File: src/rtl/sample_pattern_sequencer.sv
// sample_pattern_sequencer: walks an N-bit counter from a seed for len steps.
// For each step it emits the raw value, its ones complement, its twos complement,
// or all three in turn (mode 3). Words leave through a valid/ready port.
//
// Handshake: a word transfers on any rising edge where tx_valid && tx_ready.
// Once tx_valid is high, tx_data and tx_valid hold until that transfer happens.
// tx_ready has no effect while tx_valid is low. All outputs come straight from
// flops, so there is no combinational path from tx_ready to tx_data or tx_valid.
module sample_pattern_sequencer #(
    parameter int N  = 8,
    parameter int LW = 8
) (
    input  logic          clk,
    input  logic          rst,
    input  logic          start,
    input  logic [1:0]    mode,
    input  logic [N-1:0]  seed,
    input  logic [LW-1:0] len,
    output logic [N-1:0]  tx_data,
    output logic          tx_valid,
    input  logic          tx_ready,
    output logic          busy,
    output logic          done,
    output logic [1:0]    dbg_state
);

    typedef enum logic [1:0] {
        IDLE = 2'd0,
        EMIT = 2'd1,
        DONE = 2'd2
    } state_e;

    typedef enum logic [1:0] {
        PH_RAW  = 2'd0,
        PH_ONES = 2'd1,
        PH_TWOS = 2'd2
    } phase_e;

    state_e        state_q, state_d;
    phase_e        phase_q, phase_d;
    logic [1:0]    mode_q, mode_d;
    logic [N-1:0]  cnt_q, cnt_d;
    logic [LW-1:0] rem_q, rem_d;
    logic [N-1:0]  tx_data_q, tx_data_d;
    logic          tx_valid_q, tx_valid_d;
    logic          busy_q, busy_d;
    logic          done_q, done_d;

    logic          hs;
    logic          step;
    logic          last;

    // Word for a counter value in a given phase; twos complement drops the carry.
    function automatic logic [N-1:0] word_of(input logic [N-1:0] c, input phase_e ph);
        logic [N-1:0] inv;
        inv = ~c;
        case (ph)
            PH_ONES: word_of = inv;
            PH_TWOS: word_of = inv + N'(1);
            default: word_of = c;
        endcase
    endfunction

    // Next-state, counter/phase bookkeeping and registered-output values.
    always_comb begin
        state_d = state_q;
        phase_d = phase_q;
        mode_d  = mode_q;
        cnt_d   = cnt_q;
        rem_d   = rem_q;
        hs      = 1'b0;
        step    = (mode_q != 2'd3) || (phase_q == PH_TWOS);
        last    = step && (rem_q == LW'(1));

        case (state_q)
            IDLE: begin
                if (start) begin
                    mode_d = mode;
                    cnt_d  = seed;
                    rem_d  = len;
                    case (mode)
                        2'd1:    phase_d = PH_ONES;
                        2'd2:    phase_d = PH_TWOS;
                        default: phase_d = PH_RAW;
                    endcase
                    state_d = (len == '0) ? DONE : EMIT;
                end
            end
            EMIT: begin
                hs = tx_valid_q && tx_ready;
                if (hs) begin
                    if (step) begin
                        cnt_d = cnt_q + N'(1);
                        rem_d = rem_q - LW'(1);
                        if (mode_q == 2'd3) begin
                            phase_d = PH_RAW;
                        end
                    end else begin
                        phase_d = (phase_q == PH_RAW) ? PH_ONES : PH_TWOS;
                    end
                    if (last) begin
                        state_d = DONE;
                    end
                end
            end
            DONE: begin
                state_d = IDLE;
            end
            default: begin
                state_d = IDLE;
            end
        endcase

        tx_valid_d = (state_d == EMIT);
        busy_d     = (state_d == EMIT);
        done_d     = (state_d == DONE);
        tx_data_d  = (state_d == EMIT) ? word_of(cnt_d, phase_d) : '0;
    end

    // State and output registers; reset wins over everything and drops any word in flight.
    always_ff @(posedge clk) begin
        if (rst) begin
            state_q    <= IDLE;
            phase_q    <= PH_RAW;
            mode_q     <= 2'd0;
            cnt_q      <= '0;
            rem_q      <= '0;
            tx_data_q  <= '0;
            tx_valid_q <= 1'b0;
            busy_q     <= 1'b0;
            done_q     <= 1'b0;
        end else begin
            state_q    <= state_d;
            phase_q    <= phase_d;
            mode_q     <= mode_d;
            cnt_q      <= cnt_d;
            rem_q      <= rem_d;
            tx_data_q  <= tx_data_d;
            tx_valid_q <= tx_valid_d;
            busy_q     <= busy_d;
            done_q     <= done_d;
        end
    end

    assign tx_data   = tx_data_q;
    assign tx_valid  = tx_valid_q;
    assign busy      = busy_q;
    assign done      = done_q;
    assign dbg_state = state_q;

endmodule
File: config.mk
export PLATFORM = ihp-sg13g2
export DESIGN_NAME = sample_pattern_sequencer
export DESIGN_NICKNAME = d
export VERILOG_FILES = /design/src/rtl/sample_pattern_sequencer.sv
export SDC_FILE = /design/constraint.sdc
export NUM_CORES = 1
export LEC_CHECK = 0
export BUFFER_PORTS_ARGS = -buffer_cell sg13g2_buf_2
export CORE_UTILIZATION = 63
export CTS_BUF_LIST = sg13g2_buf_8
export DETAILED_ROUTE_END_ITERATION = 10
export GPL_ROUTABILITY_DRIVEN = 1
export GPL_TIMING_DRIVEN = 0
export PLACE_DENSITY = 0.95
export SYNTH_ARGS = -nofsm -noshare
export SYNTH_HDL_FRONTEND = slang
export SYNTH_SLANG_ARGS = --single-unit
export TNS_END_PERCENT = 30
File: constraint.sdc
create_clock -name clk -period 2.7 [get_ports clk]
set_clock_uncertainty 0.05 [all_clocks]
set_input_delay 0.54 -clock clk [delete_from_list [all_inputs] [get_ports clk]]
set_output_delay 0.54 -clock clk [all_outputs]
set_load 0.05 [all_outputs]
* After elaboration in Yosys (flattened, before gate mapping)
Cells that the tools add are included.
** Cells by class
- $add $sub $neg :: 3
- Bitwise logic cells :: 2
- Reductions and logical operators :: 10
- Eq/ne operators :: 14
- Mux-type cells :: 21
** Operators with widths (count)
- 8-bit 2-to-1 mux :: 6
- 8-bit case mux with 2 select lines :: 3
- 2-bit 2-to-1 mux :: 9
- 8-bit by 1-bit adder with 8-bit output (second input constant) :: 2
- 2-bit case mux with 2 select lines :: 3
- 2-bit == test (second input constant) :: 5
- 2-bit by 1-bit == test with 1-bit output (second input constant) :: 4
- 8-bit by 1-bit == test with 1-bit output (second input constant) :: 1
- 8-bit zero test :: 1
- 2-bit != test (second input constant) :: 4
- 8-bit NOT :: 1
- 8-bit by 1-bit subtractor with 8-bit output (second input constant) :: 1
- 2-bit zero test :: 2
- 4-bit AND reduction :: 1
- 1-bit logical AND :: 2
- 2-bit AND reduction :: 1
- 2-bit nonzero test :: 1
- 2-bit OR reduction :: 1
- 1-bit logical OR :: 1
- 1-bit NOT :: 1
** Word-level totals
- Output and inout port bits :: 13
- Input port bits :: 22
- Register bits :: 32
- Logic and storage cells :: 58

* Depth between registers and ports, before layout
Gate-level depths: netlist of the first run.
- Word-level depth :: 9
- Mapped depth :: 11

* Worst setup path before layout of the first run
Ideal clock, no wire load.
- Path type :: input to register
- Start :: input port tx_ready
- End :: register tx_data_q[6] (netlist: tx_data[6])
- Setup slack :: 0.893 ns
- Stages on the path :: 7
- Arrival time :: 1.639 ns
- Library setup time :: 0.118 ns
- Buffers on the path :: 0
- Path through :: nand4_1 a21oi_2 mux2_1 a221oi_1 and4_2 a21oi_2 mux2_1
** On the way
- Longest elaborated chain between the ends :: 6
- Elaborated cells on any way between the ends :: 15
** RTL lines
- start: declaration :: line 21 : input logic tx_ready,
- 1-bit logical AND (*) :: line 90 : hs = tx_valid_q && tx_ready;
- 8-bit 2-to-1 mux / 2-bit 2-to-1 mux (equally long branches) :: line 91 : if (hs) begin
- 8-bit case mux with 2 select lines / 2-bit case mux with 2 select lines (equally long branches) :: line 75 : case (state_q)
- 8-bit NOT / 2-bit by 1-bit == test with 1-bit output (equally long branches) :: line 56, 117
- 8-bit by 1-bit adder with 8-bit output / 1-bit NOT (equally long branches)
- 8-bit case mux with 2 select lines / 2-bit OR reduction (equally long branches)
- end signal: assignment :: line 138 : tx_data_q <= tx_data_d;
- end: declaration :: line 44 : logic [N-1:0] tx_data_q, tx_data_d;
Every way passes the cells marked *; elsewhere a longest branch is shown, timed or not.
A chain may end at the register's enable or synchronous reset.

* Final worst setup path of the first run
- Start :: register state_q[0] (netlist: dbg_state[0])
- End :: register tx_data_q[6] (netlist: tx_data[6])
** On the way
- Longest elaborated chain between the ends :: 6
- Elaborated cells on any way between the ends :: 16
** RTL lines
- start: declaration :: line 39 : state_e state_q, state_d;
- start signal: assignment :: line 133 : state_q <= state_d;
- parallel branches: the longest is 6 deep, another holds 8-bit by 1-bit adder with 8-bit output
Several ways; the timed one is not identified.

==> flow_summary.json, run 1 <==
{
  "layout_min_cycle_time_ns": 2.05,
  "switchingPower_w": 0.000285,
  "fmax_ghz": 0.488,
  "path_max_fanout": 8,
  "cp-start-kind": "flop",
  "hold_path_class": "flop to flop",
  "n_tap_cell": 0,
  "hold_buffers": 0,
  "htreeDepth": 3,
  "finalSetupViolations": 0,
  "critPathMaxStageDelay_ns": 0.27,
  "maxCapViolCount": 0,
  "drv_fanout": 0,
  "initial_core_util_pct": 67.2,
  "cts_sinks": 30,
  "critPathSlowestCell": "and4_2",
  "dieArea_um2": 12300,
  "syn_area_um2": 3640,
  "crit_buf_inv": 3,
  "grt_usage_pct": 9.14,
  "vias": 2104,
  "final_common_cell": "buf_2",
  "vdd_drop_max_mv": 4.74,
  "wl_um": 7540,
  "cts_tree": "done",
  "finalNetCount": 369,
  "ys_ff_latch": 30,
  "dpl.hpwl_um": 5990,
  "intPower_w": 0.000984,
  "power_frac_clock_pct": 29.1,
  "drtIter0Drc": 229,
  "finalSetupTns_ns": 0,
  "layout.cells.non_filler": 347,
  "clk_pin_slew_ns": 0.03,
  "yosysTopAreaCell": "dfrbpq_1",
  "pwr-share-seq_pct": 53.1,
  "crit_arrival_ns": 2.05,
  "yosys-top-cells-area": "dfrbpq_1 (40%), o21ai_1 (8.7%), nor2_1 (5.2%)",
  "synth_seq_area_share_pct": 40.4,
  "grt.overflow.total": 0,
  "ant_nets": 0,
  "root_buffer": "buf_8",
  "ios": 35,
  "diodes": 0,
  "dieWidth_um": 111,
  "clockBufferDepth": 2,
  "vias_per_cell": 6.06,
  "io_buffers": 34,
  "worstPathRequired_ns": 2.70,
  "dp_cells": 336,
  "area_delta_synth_final_pct": 23.0,
  "final_cell_mix": "buf_2 (38), o21ai_1 (35), dfrbpq_1 (30), tiehi (30), nor2_1 (26)",
  "drive_gt1_share_pct": 15.0,
  "hold_viol": 0,
  "grt_pass1_vias": 2105,
  "finalMaxSlewViolations": 0,
  "yosys.cell_types.count": 30,
  "cts_setup_buffers": 0,
  "netlist.area_leader.share_pct": 40.4,
  "grt_max_degree": 9,
  "ys.flop_type": "dfrbpq_1",
  "switching_share_pct": 22.5,
  "rows": 19,
  "p_per_area_nw_per_um2": 284,
  "crit_type": "flop to flop",
  "cp_cell_sequence": "buf_8 -> buf_1 -> nand4_1 -> a21oi_2 -> buf_1 -> mux2_1 -> a221oi_1 -> and4_2 -> a21oi_2 -> mux2_1",
  "leakage_nw": 85.9,
  "worstSetupEndpointType": "flop",
  "rsz0062_at_grt": "no",
  "core_um2": 5410,
  "period_share_pct": 75.8,
  "antenna_found_initial": 0,
  "die_h_um": 111,
  "clk_latency_ns": 0.17,
  "gp_congestion": 0.514,
  "wl_per_cell_um": 21.7,
  "grt_pass1_wl_um": 12500,
  "status": "complete, no violations",
  "slew_headroom_pct": 87.6,
  "dr.pass1.iters": 4,
  "combPwrFrac_pct": 17.8,
  "cts.repair.resized": 0,
  "cts_buffers": 9,
  "critPathTopFamily": "buffers and inverters",
  "nFillCells": 227,
  "tightest_slew_ns": 0.310,
  "avgSynthCellArea_um2": 14.0,
  "drc": 0,
  "syn_inst": 260,
  "yosysWarnings": 1
}
worst register-to-register path: stages (launching register included):
cell and delay, ns:
dfrbpq_1 0.22, buf_8 0.10, buf_1 0.14, nand4_1 0.17, a21oi_2 0.11, buf_1 0.20
mux2_1 0.22, a221oi_1 0.24, and4_2 0.27, a21oi_2 0.07, mux2_1 0.13
per-stage QoR:
step / power [W] / utilization, % / cell area (um2) / setup WS (ns) / hold slack (ns)
2_1_floorplan: 0.000833 / - / 3850 / 0.893 / 0.241
3_3_place_gp: 0.000887 / 76.8 / 4160 / 0.632 / 0.261
3_5_place_dp: 0.000900 / 78.6 / 4250 / 0.558 / 0.262
4_1_cts: 0.00127 / 82.7 / 4480 / 0.672 / 0.270
5_1_grt: 0.00133 / 82.7 / 4480 / 0.435 / 0.313
6_report: 0.00127 / 82.7 / 4480 / 0.652 / 0.272
cells in the mapped netlist, types with 7 or more instances:
library cell,instances
o21ai_1,35
dfrbpq_1,30
nor2_1,26
nand2_1,17
inv_1,14
a22oi_1,13
nand3_1,13
a21oi_1,12
buf_1,12
and2_1,10
nand4_1,10
nor2b_1,10
or2_1,8
a21o_1,7
a221oi_1,7
power by group through the flow:
stage,clock network [W],logic (W),registers [W]
floorplan,0,0.000139,0.000695
global placement,0,0.000212,0.000676
detailed placement,0,0.000222,0.000678
CTS,0.000378,0.000223,0.000674
global route,0.000399,0.000250,0.000677
finish,0.000370,0.000226,0.000674
area by class of cell:
class                      count  area, um2  area share, %
timing repair buffer          47        403           9.00
sequential                    30       1470           32.8
clock buffer                   9        212           4.74
buffer                        17        147           3.28
tie                           30        218           4.86
inverter                      14       76.2           1.70
multi-input combinational    198       1940           43.3
clock inverter                 2       10.9          0.243
registers in the layout (all words and copies together), names as in the netlist:
| name | count |
|---|---|
| mode_q | 2 |
| rem_q | 8 |
| tx_data | 8 |
| phase_q | 2 |
| dbg_state | 2 |
| cnt_q | 8 |
kinds of logic after synthesis:
kind of cell / share of synthesized area, %
compound gates: 21.6
xor+xnor: 1.20
buf+inv: 6.13
flops: 40.4
mux: 2.99
other cells: 0.199
simple gates: 27.5
worst paths after layout:
check                                        startpoint                    end  slack, ns  cells after the start
worst min-delay path              rem_q[3]$_SDFFE_PP0P_  rem_q[3]$_SDFFE_PP0P_       0.27                      2
worst max register to register  dbg_state[0]$_SDFF_PP0_  tx_data[6]$_SDFF_PP0_       0.65                     10
worst max-delay path            dbg_state[0]$_SDFF_PP0_  tx_data[6]$_SDFF_PP0_       0.65                     10
worst min register to register    rem_q[3]$_SDFFE_PP0P_  rem_q[3]$_SDFFE_PP0P_       0.27                      2
routing by layer:
layer | track usage [%] | vias to the layer above | wire [um]
Metal2 | 24.1 | 906 | 3830
Metal1 | - | 1092 | -
Metal3 | 12.7 | 106 | 3040
Metal4 | 1.44 | 0 | 669
Metal5 | 0 | - | 0
Power figures use the tool's default switching activity.
==> inputs of run 2 (changes only) <==
--- a/config.mk
+++ b/config.mk
@@ -5,13 +5,14 @@
 export SDC_FILE = /design/constraint.sdc
 export NUM_CORES = 1
 export LEC_CHECK = 0
+export ABC_AREA = 1
 export BUFFER_PORTS_ARGS = -buffer_cell sg13g2_buf_2
-export CORE_UTILIZATION = 63
+export CORE_UTILIZATION = 52
 export CTS_BUF_LIST = sg13g2_buf_8
 export DETAILED_ROUTE_END_ITERATION = 10
 export GPL_ROUTABILITY_DRIVEN = 1
 export GPL_TIMING_DRIVEN = 0
-export PLACE_DENSITY = 0.95
+export PLACE_DENSITY = 0.89
 export SYNTH_ARGS = -nofsm -noshare
 export SYNTH_HDL_FRONTEND = slang
 export SYNTH_SLANG_ARGS = --single-unit
==> constraint.sdc (replaced) <==
create_clock -name clk -period 1.88 [get_ports clk]
set_clock_uncertainty 0.05 [all_clocks]
set_input_delay 0.376 -clock clk [delete_from_list [all_inputs] [get_ports clk]]
set_output_delay 0.376 -clock clk [all_outputs]
set_load 0.05 [all_outputs]
==> flow_summary.json, run 2 <==
{
  "final_cell_mix": "nand2_1 (41), buf_2 (39), tiehi (30)",
  "diodes": 0,
  "drc": 0,
  "total_power_w": 0.00175,
  "holdCritStartpoint": "mode_q[1]$_SDFFE_PP0P_",
  "p_per_area_nw_per_um2": 421,
  "clockBufferDepth": 2,
  "area_delta_synth_final_pct": 27.0,
  "clk_pin_slew_ns": 0.02,
  "dp_cells": 313,
  "vdd_drop_max_mv": 3.77,
  "yosysWarnings": 1,
  "min_to": "mode_q[1]$_SDFFE_PP0P_",
  "period_share_pct": 93.8,
  "netlist.area_leader.share_pct": 44.8,
  "drive_gt1_share_pct": 19.0,
  "dieArea_um2": 13100,
  "fmax_ghz": 0.567,
  "syn_inst": 243,
  "r2r_end": "tx_data[3]$_SDFF_PP0_",
  "synth_seq_area_share_pct": 44.8,
  "crit_type": "input port to flop",
  "rows": 20,
  "antenna_found_initial": 0,
  "drv_fanout": 0,
  "tightest_slew_ns": 0.266,
  "path_max_fanout": 8,
  "htreeDepth": 3,
  "ys_ff_latch": 30,
  "grt_max_degree": 9,
  "slew_headroom_pct": 89.4,
  "dpl.hpwl_um": 5070,
  "rrSetupSlack_ns": 0.13,
  "yosys-top-cells-area": "dfrbpq_1 (45%), nand2_1 (9.3%), a21oi_1 (6.4%)",
  "dr.pass1.iters": 4,
  "finalNetCount": 353,
  "cp-start-kind": "input port",
  "regToRegStartpoint": "dbg_state[1]$_SDFF_PP0_",
  "grt_pass1_wl_um": 10900,
  "wl_per_cell_um": 20.9,
  "worstSetupEndpointType": "flop",
  "n_tap_cell": 0,
  "initial_core_util_pct": 55.1,
  "avgSynthCellArea_um2": 13.5,
  "grt_usage_pct": 7.72,
  "ios": 35,
  "vias": 1851,
  "holdPathStages": 2,
  "clk_latency_ns": 0.17,
  "wl_um": 6900,
  "grt.overflow.total": 0,
  "yosys.cell_types.count": 23,
  "ys.flop_type": "dfrbpq_1",
  "cts_buffers": 9,
  "cts_sinks": 30,
  "drtIter0Drc": 183,
  "syn_area_um2": 3280,
  "synth.most_common_cell": "nand2_1",
  "yosysTopAreaCell": "dfrbpq_1",
  "gp_congestion": 0.485,
  "hold_path_class": "flop to flop",
  "core_um2": 5950,
  "hold_viol": 0,
  "finalMaxSlewViolations": 0,
  "final_common_cell": "nand2_1",
  "maxCapViolCount": 0,
  "grt_pass1_vias": 1798,
  "finalSetupViolations": 0,
  "worstPathRequired_ns": 1.87,
  "r2r_cells": 13,
  "layout.cells.non_filler": 331,
  "die_h_um": 114,
  "leakage_nw": 132,
  "dieWidth_um": 114,
  "layout_min_cycle_time_ns": 1.76,
  "ant_nets": 0,
  "final_core_util_pct": 70.0,
  "status": "complete, no violations",
  "cts_tree": "done",
  "io_buffers": 33,
  "crit_arrival_ns": 1.75,
  "vias_per_cell": 5.59,
  "root_buffer": "buf_8",
  "synthTopCellsByCount": "nand2_1 (42), dfrbpq_1 (30), nor2_1 (26)"
}
[run 2: how the worst max path moves through the flow]
stage	from	to	slack, ns	cells after the start
after CTS	dbg_state[0]$_SDFF_PP0_	tx_data[3]$_SDFF_PP0_	0.05	12
after global placement	start	tx_data[3]$_SDFF_PP0_	-0.22	10
final	start	tx_data[3]$_SDFF_PP0_	0.12	13
after global routing	phase_q[1]$_SDFF_PP0_	tx_data[7]$_SDFF_PP0_	-0.02	17
after detailed placement	start	tx_data[3]$_SDFF_PP0_	-0.40	12
after floorplan	dbg_state[0]$_SDFF_PP0_	tx_data[7]$_SDFF_PP0_	0.17	11
[run 2: kinds of logic after synthesis]
group	Yosys count	synth area share, %
compound gates	49	14.5
simple gates	121	30.5
other cells	1	0.221
xor+xnor	6	2.66
buf+inv	36	7.31
flops	30	44.8
[run 2: repair_timing]
action                                  CTS  global route
gates cloned                              0             0
endpoints found under the setup margin    6             5
resized for setup                         1            12
hold endpoints to repair                  0             0
hold buffers                              0             0
setup buffers                             2             5
pin swaps                                 1             5
[run 2: stage by stage]
stage	TNS (ns)	area, um2	hold WS, ns	worst slack [ns]
after floorplan	0	3490	0.225	0.174
after global placement	-1.02	3790	0.245	-0.219
after detailed placement	-1.98	3850	0.246	-0.398
after CTS	0	4090	0.253	0.0473
after global routing	-0.0198	4160	0.276	-0.0198
final	0	4160	0.250	0.116
[run 2: layout make-up]
type,instances,area [um2]
Buffer,10,88.9
Clock buffer,9,212
Inverter,26,152
Timing Repair Buffer,48,426
Fill cell,308,1790
Clock inverter,2,10.9
Sequential cell,30,1470
Multi-Input combinational cell,176,1580
Tie cell,30,218
[run 2: critical path, cell delays in order]
cell and delay [ns]:
buf_2 0.06, nand3_1 0.12, inv_2 0.07, buf_8 0.08, buf_2 0.13, nand2_2 0.07, o21ai_1 0.18, xnor2_1 0.16
buf_4 0.16, o21ai_1 0.06, buf_2 0.09, a21o_1 0.11, a21oi_1 0.06
[run 2: per-layer routing]
| metal | track usage [%] | wire, um | vias to the layer above | share of wire (%) |
|---|---|---|---|---|
| Metal5 | 0 | 0 | - | 0 |
| Metal4 | 0.442 | 607 | 0 | 8.8 |
| Metal1 | - | - | 970 | - |
| Metal3 | 10.7 | 2620 | 107 | 38 |
| Metal2 | 21.1 | 3680 | 774 | 53 |
[run 2: report_power, final]
group | internal, W | switching (W)
sequential | 0.000928 | 0.0000242
clock | 0.000353 | 0.000186
combinational | 0.0000963 | 0.000165
==> inputs of run 3 (changes only) <==
--- a/config.mk
+++ b/config.mk
@@ -7,12 +7,12 @@
 export LEC_CHECK = 0
 export ABC_AREA = 1
 export BUFFER_PORTS_ARGS = -buffer_cell sg13g2_buf_2
-export CORE_UTILIZATION = 52
+export CORE_UTILIZATION = 51
 export CTS_BUF_LIST = sg13g2_buf_8
 export DETAILED_ROUTE_END_ITERATION = 10
 export GPL_ROUTABILITY_DRIVEN = 1
 export GPL_TIMING_DRIVEN = 0
-export PLACE_DENSITY = 0.89
+export PLACE_DENSITY = 0.88
 export SYNTH_ARGS = -nofsm -noshare
 export SYNTH_HDL_FRONTEND = slang
 export SYNTH_SLANG_ARGS = --single-unit
==> flow_summary.json, run 3 (synthesis gave the netlist of run 2 again) <==
{
  "rsz0062_at_grt": "no",
  "drc": 0,
  "period_share_pct": 91.8,
  "ios": 35,
  "htreeDepth": 3,
  "diodes": 0,
  "crit_type": "input port to flop",
  "drt-metal2-wl_um": 3600,
  "finalNetCount": 349,
  "vdd_drop_max_mv": 6.09,
  "grt_usage_pct": 7.45,
  "worstPathRequired_ns": 1.87,
  "finalMaxSlewViolations": 0,
  "maxCapViolCount": 0,
  "hold_path_class": "flop to flop",
  "clk_latency_ns": 0.17,
  "setup_ws_ns": 0.154,
  "fmax_ghz": 0.579,
  "holdWs_ns": 0.251,
  "switchingPower_w": 0.000368,
  "power_frac_clock_pct": 30.8,
  "switching_share_pct": 21.1,
  "final_cell_mix": "nand2_1 (42), buf_2 (36), tiehi (30)",
  "grt.overflow.total": 0,
  "wl_per_cell_um": 20.1,
  "status": "complete, no violations",
  "final_common_cell": "nand2_1",
  "p_per_area_nw_per_um2": 423,
  "dr_wl_metal4_um": 421,
  "cp-start-kind": "input port",
  "dp_slack_ns": -0.355,
  "io_buffers": 33,
  "vias": 1818,
  "pwr-share-seq_pct": 54.6,
  "leakage_nw": 141,
  "die_h_um": 115,
  "cts_sinks": 30,
  "grt_pass1_wl_um": 10500,
  "slew_headroom_pct": 89.7,
  "clockBufferDepth": 2,
  "worstSetupEndpointType": "flop",
  "wl_um": 6560,
  "rows": 20,
  "cts_buffers": 9,
  "root_buffer": "buf_8",
  "drv_fanout": 0,
  "rrSetupSlack_ns": 0.16,
  "drive_gt1_share_pct": 17.4,
  "path_max_fanout": 3,
  "wl_metal3_um": 2530,
  "initial_core_util_pct": 54.4,
  "crit_arrival_ns": 1.72,
  "antenna_found_initial": 0,
  "dieArea_um2": 13300,
  "gp_congestion": 0.468,
  "grt_pass1_vias": 1751,
  "ant_nets": 0,
  "hold_viol": 0,
  "intPower_w": 0.00137,
  "dpl.hpwl_um": 5060,
  "grt_max_degree": 9,
  "drtIter0Drc": 146,
  "dieWidth_um": 115,
  "dr.pass1.iters": 4,
  "area_delta_synth_final_pct": 25.5,
  "tightest_slew_ns": 0.258,
  "clk_pin_slew_ns": 0.02,
  "layout_min_cycle_time_ns": 1.73,
  "vias_per_cell": 5.56,
  "finalSetupViolations": 0,
  "n_tap_cell": 0,
  "core_um2": 6020,
  "combPwrFrac_pct": 14.7,
  "cts_tree": "done"
}
## run 3: worst max-delay path, cell delays in order
cell and delay [ns]:
buf_2 0.05, nand2_1 0.09, nor3_2 0.14, nand3_1 0.17, nor2_1 0.08, nand2_1 0.09
nand2_1 0.05, nor2b_1 0.04, nor2b_1 0.15, nand2_1 0.13, nand2_2 0.06, nand3_1 0.12
nand2_1 0.06, nand2_1 0.05, a21oi_1 0.06
## run 3: path summary, 6_finish.rpt
check,startpoint,depth (start not counted),to
hold / removal,mode_q[1]$_SDFFE_PP0P_,2,mode_q[1]$_SDFFE_PP0P_
setup reg to reg,phase_q[1]$_SDFF_PP0_,16,tx_data[7]$_SDFF_PP0_
setup / recovery,tx_ready,15,tx_data[7]$_SDFF_PP0_
hold reg to reg,mode_q[1]$_SDFFE_PP0P_,2,mode_q[1]$_SDFFE_PP0P_
## run 3: power groups by stage
stage	combinational [W]	sequential, W	clock [W]
2_1_floorplan	0.000151	0.000976	0
3_3_place_gp	0.000232	0.000956	0
3_5_place_dp	0.000245	0.000957	0
4_1_cts	0.000249	0.000950	0.000546
5_1_grt	0.000285	0.000955	0.000577
6_report	0.000255	0.000951	0.000536
## run 3: layout make-up
cell class	instances	area, um2
Fill cell	299	1910
Multi-Input combinational cell	176	1580
Sequential cell	30	1470
Timing Repair Buffer	44	385
Tie cell	30	218
Clock buffer	9	212
Inverter	26	152
Buffer	10	88.9
Clock inverter	2	10.9
## run 3: per-layer routing
layer | GRT usage, % | part of all wire (%) | up-vias
Metal5 | 0 | 0.076 | -
Metal4 | 0.660 | 6.4 | 2
Metal3 | 9.69 | 39 | 69
Metal2 | 20.9 | 55 | 778
Metal1 | - | - | 969
## run 3: stage by stage
stage	TNS, ns	instances	cell area [um2]	utilization (%)	power (W)
after floorplan	0	272	3490	-	0.00113
after global placement	-0.982	305	3790	62.9	0.00119
after detailed placement	-1.84	313	3850	63.9	0.00120
after CTS	0	326	4090	67.8	0.00175
after global routing	0	327	4120	68.3	0.00182
final	0	327	4120	68.3	0.00174
## run 3: repair_timing
| action | CTS | global route |
|---|---|---|
| hold buffers | 0 | 0 |
| setup endpoints to repair | 6 | 5 |
| gates resized for setup | 1 | 7 |
| pin swaps | 1 | 3 |
| setup buffers | 2 | 1 |
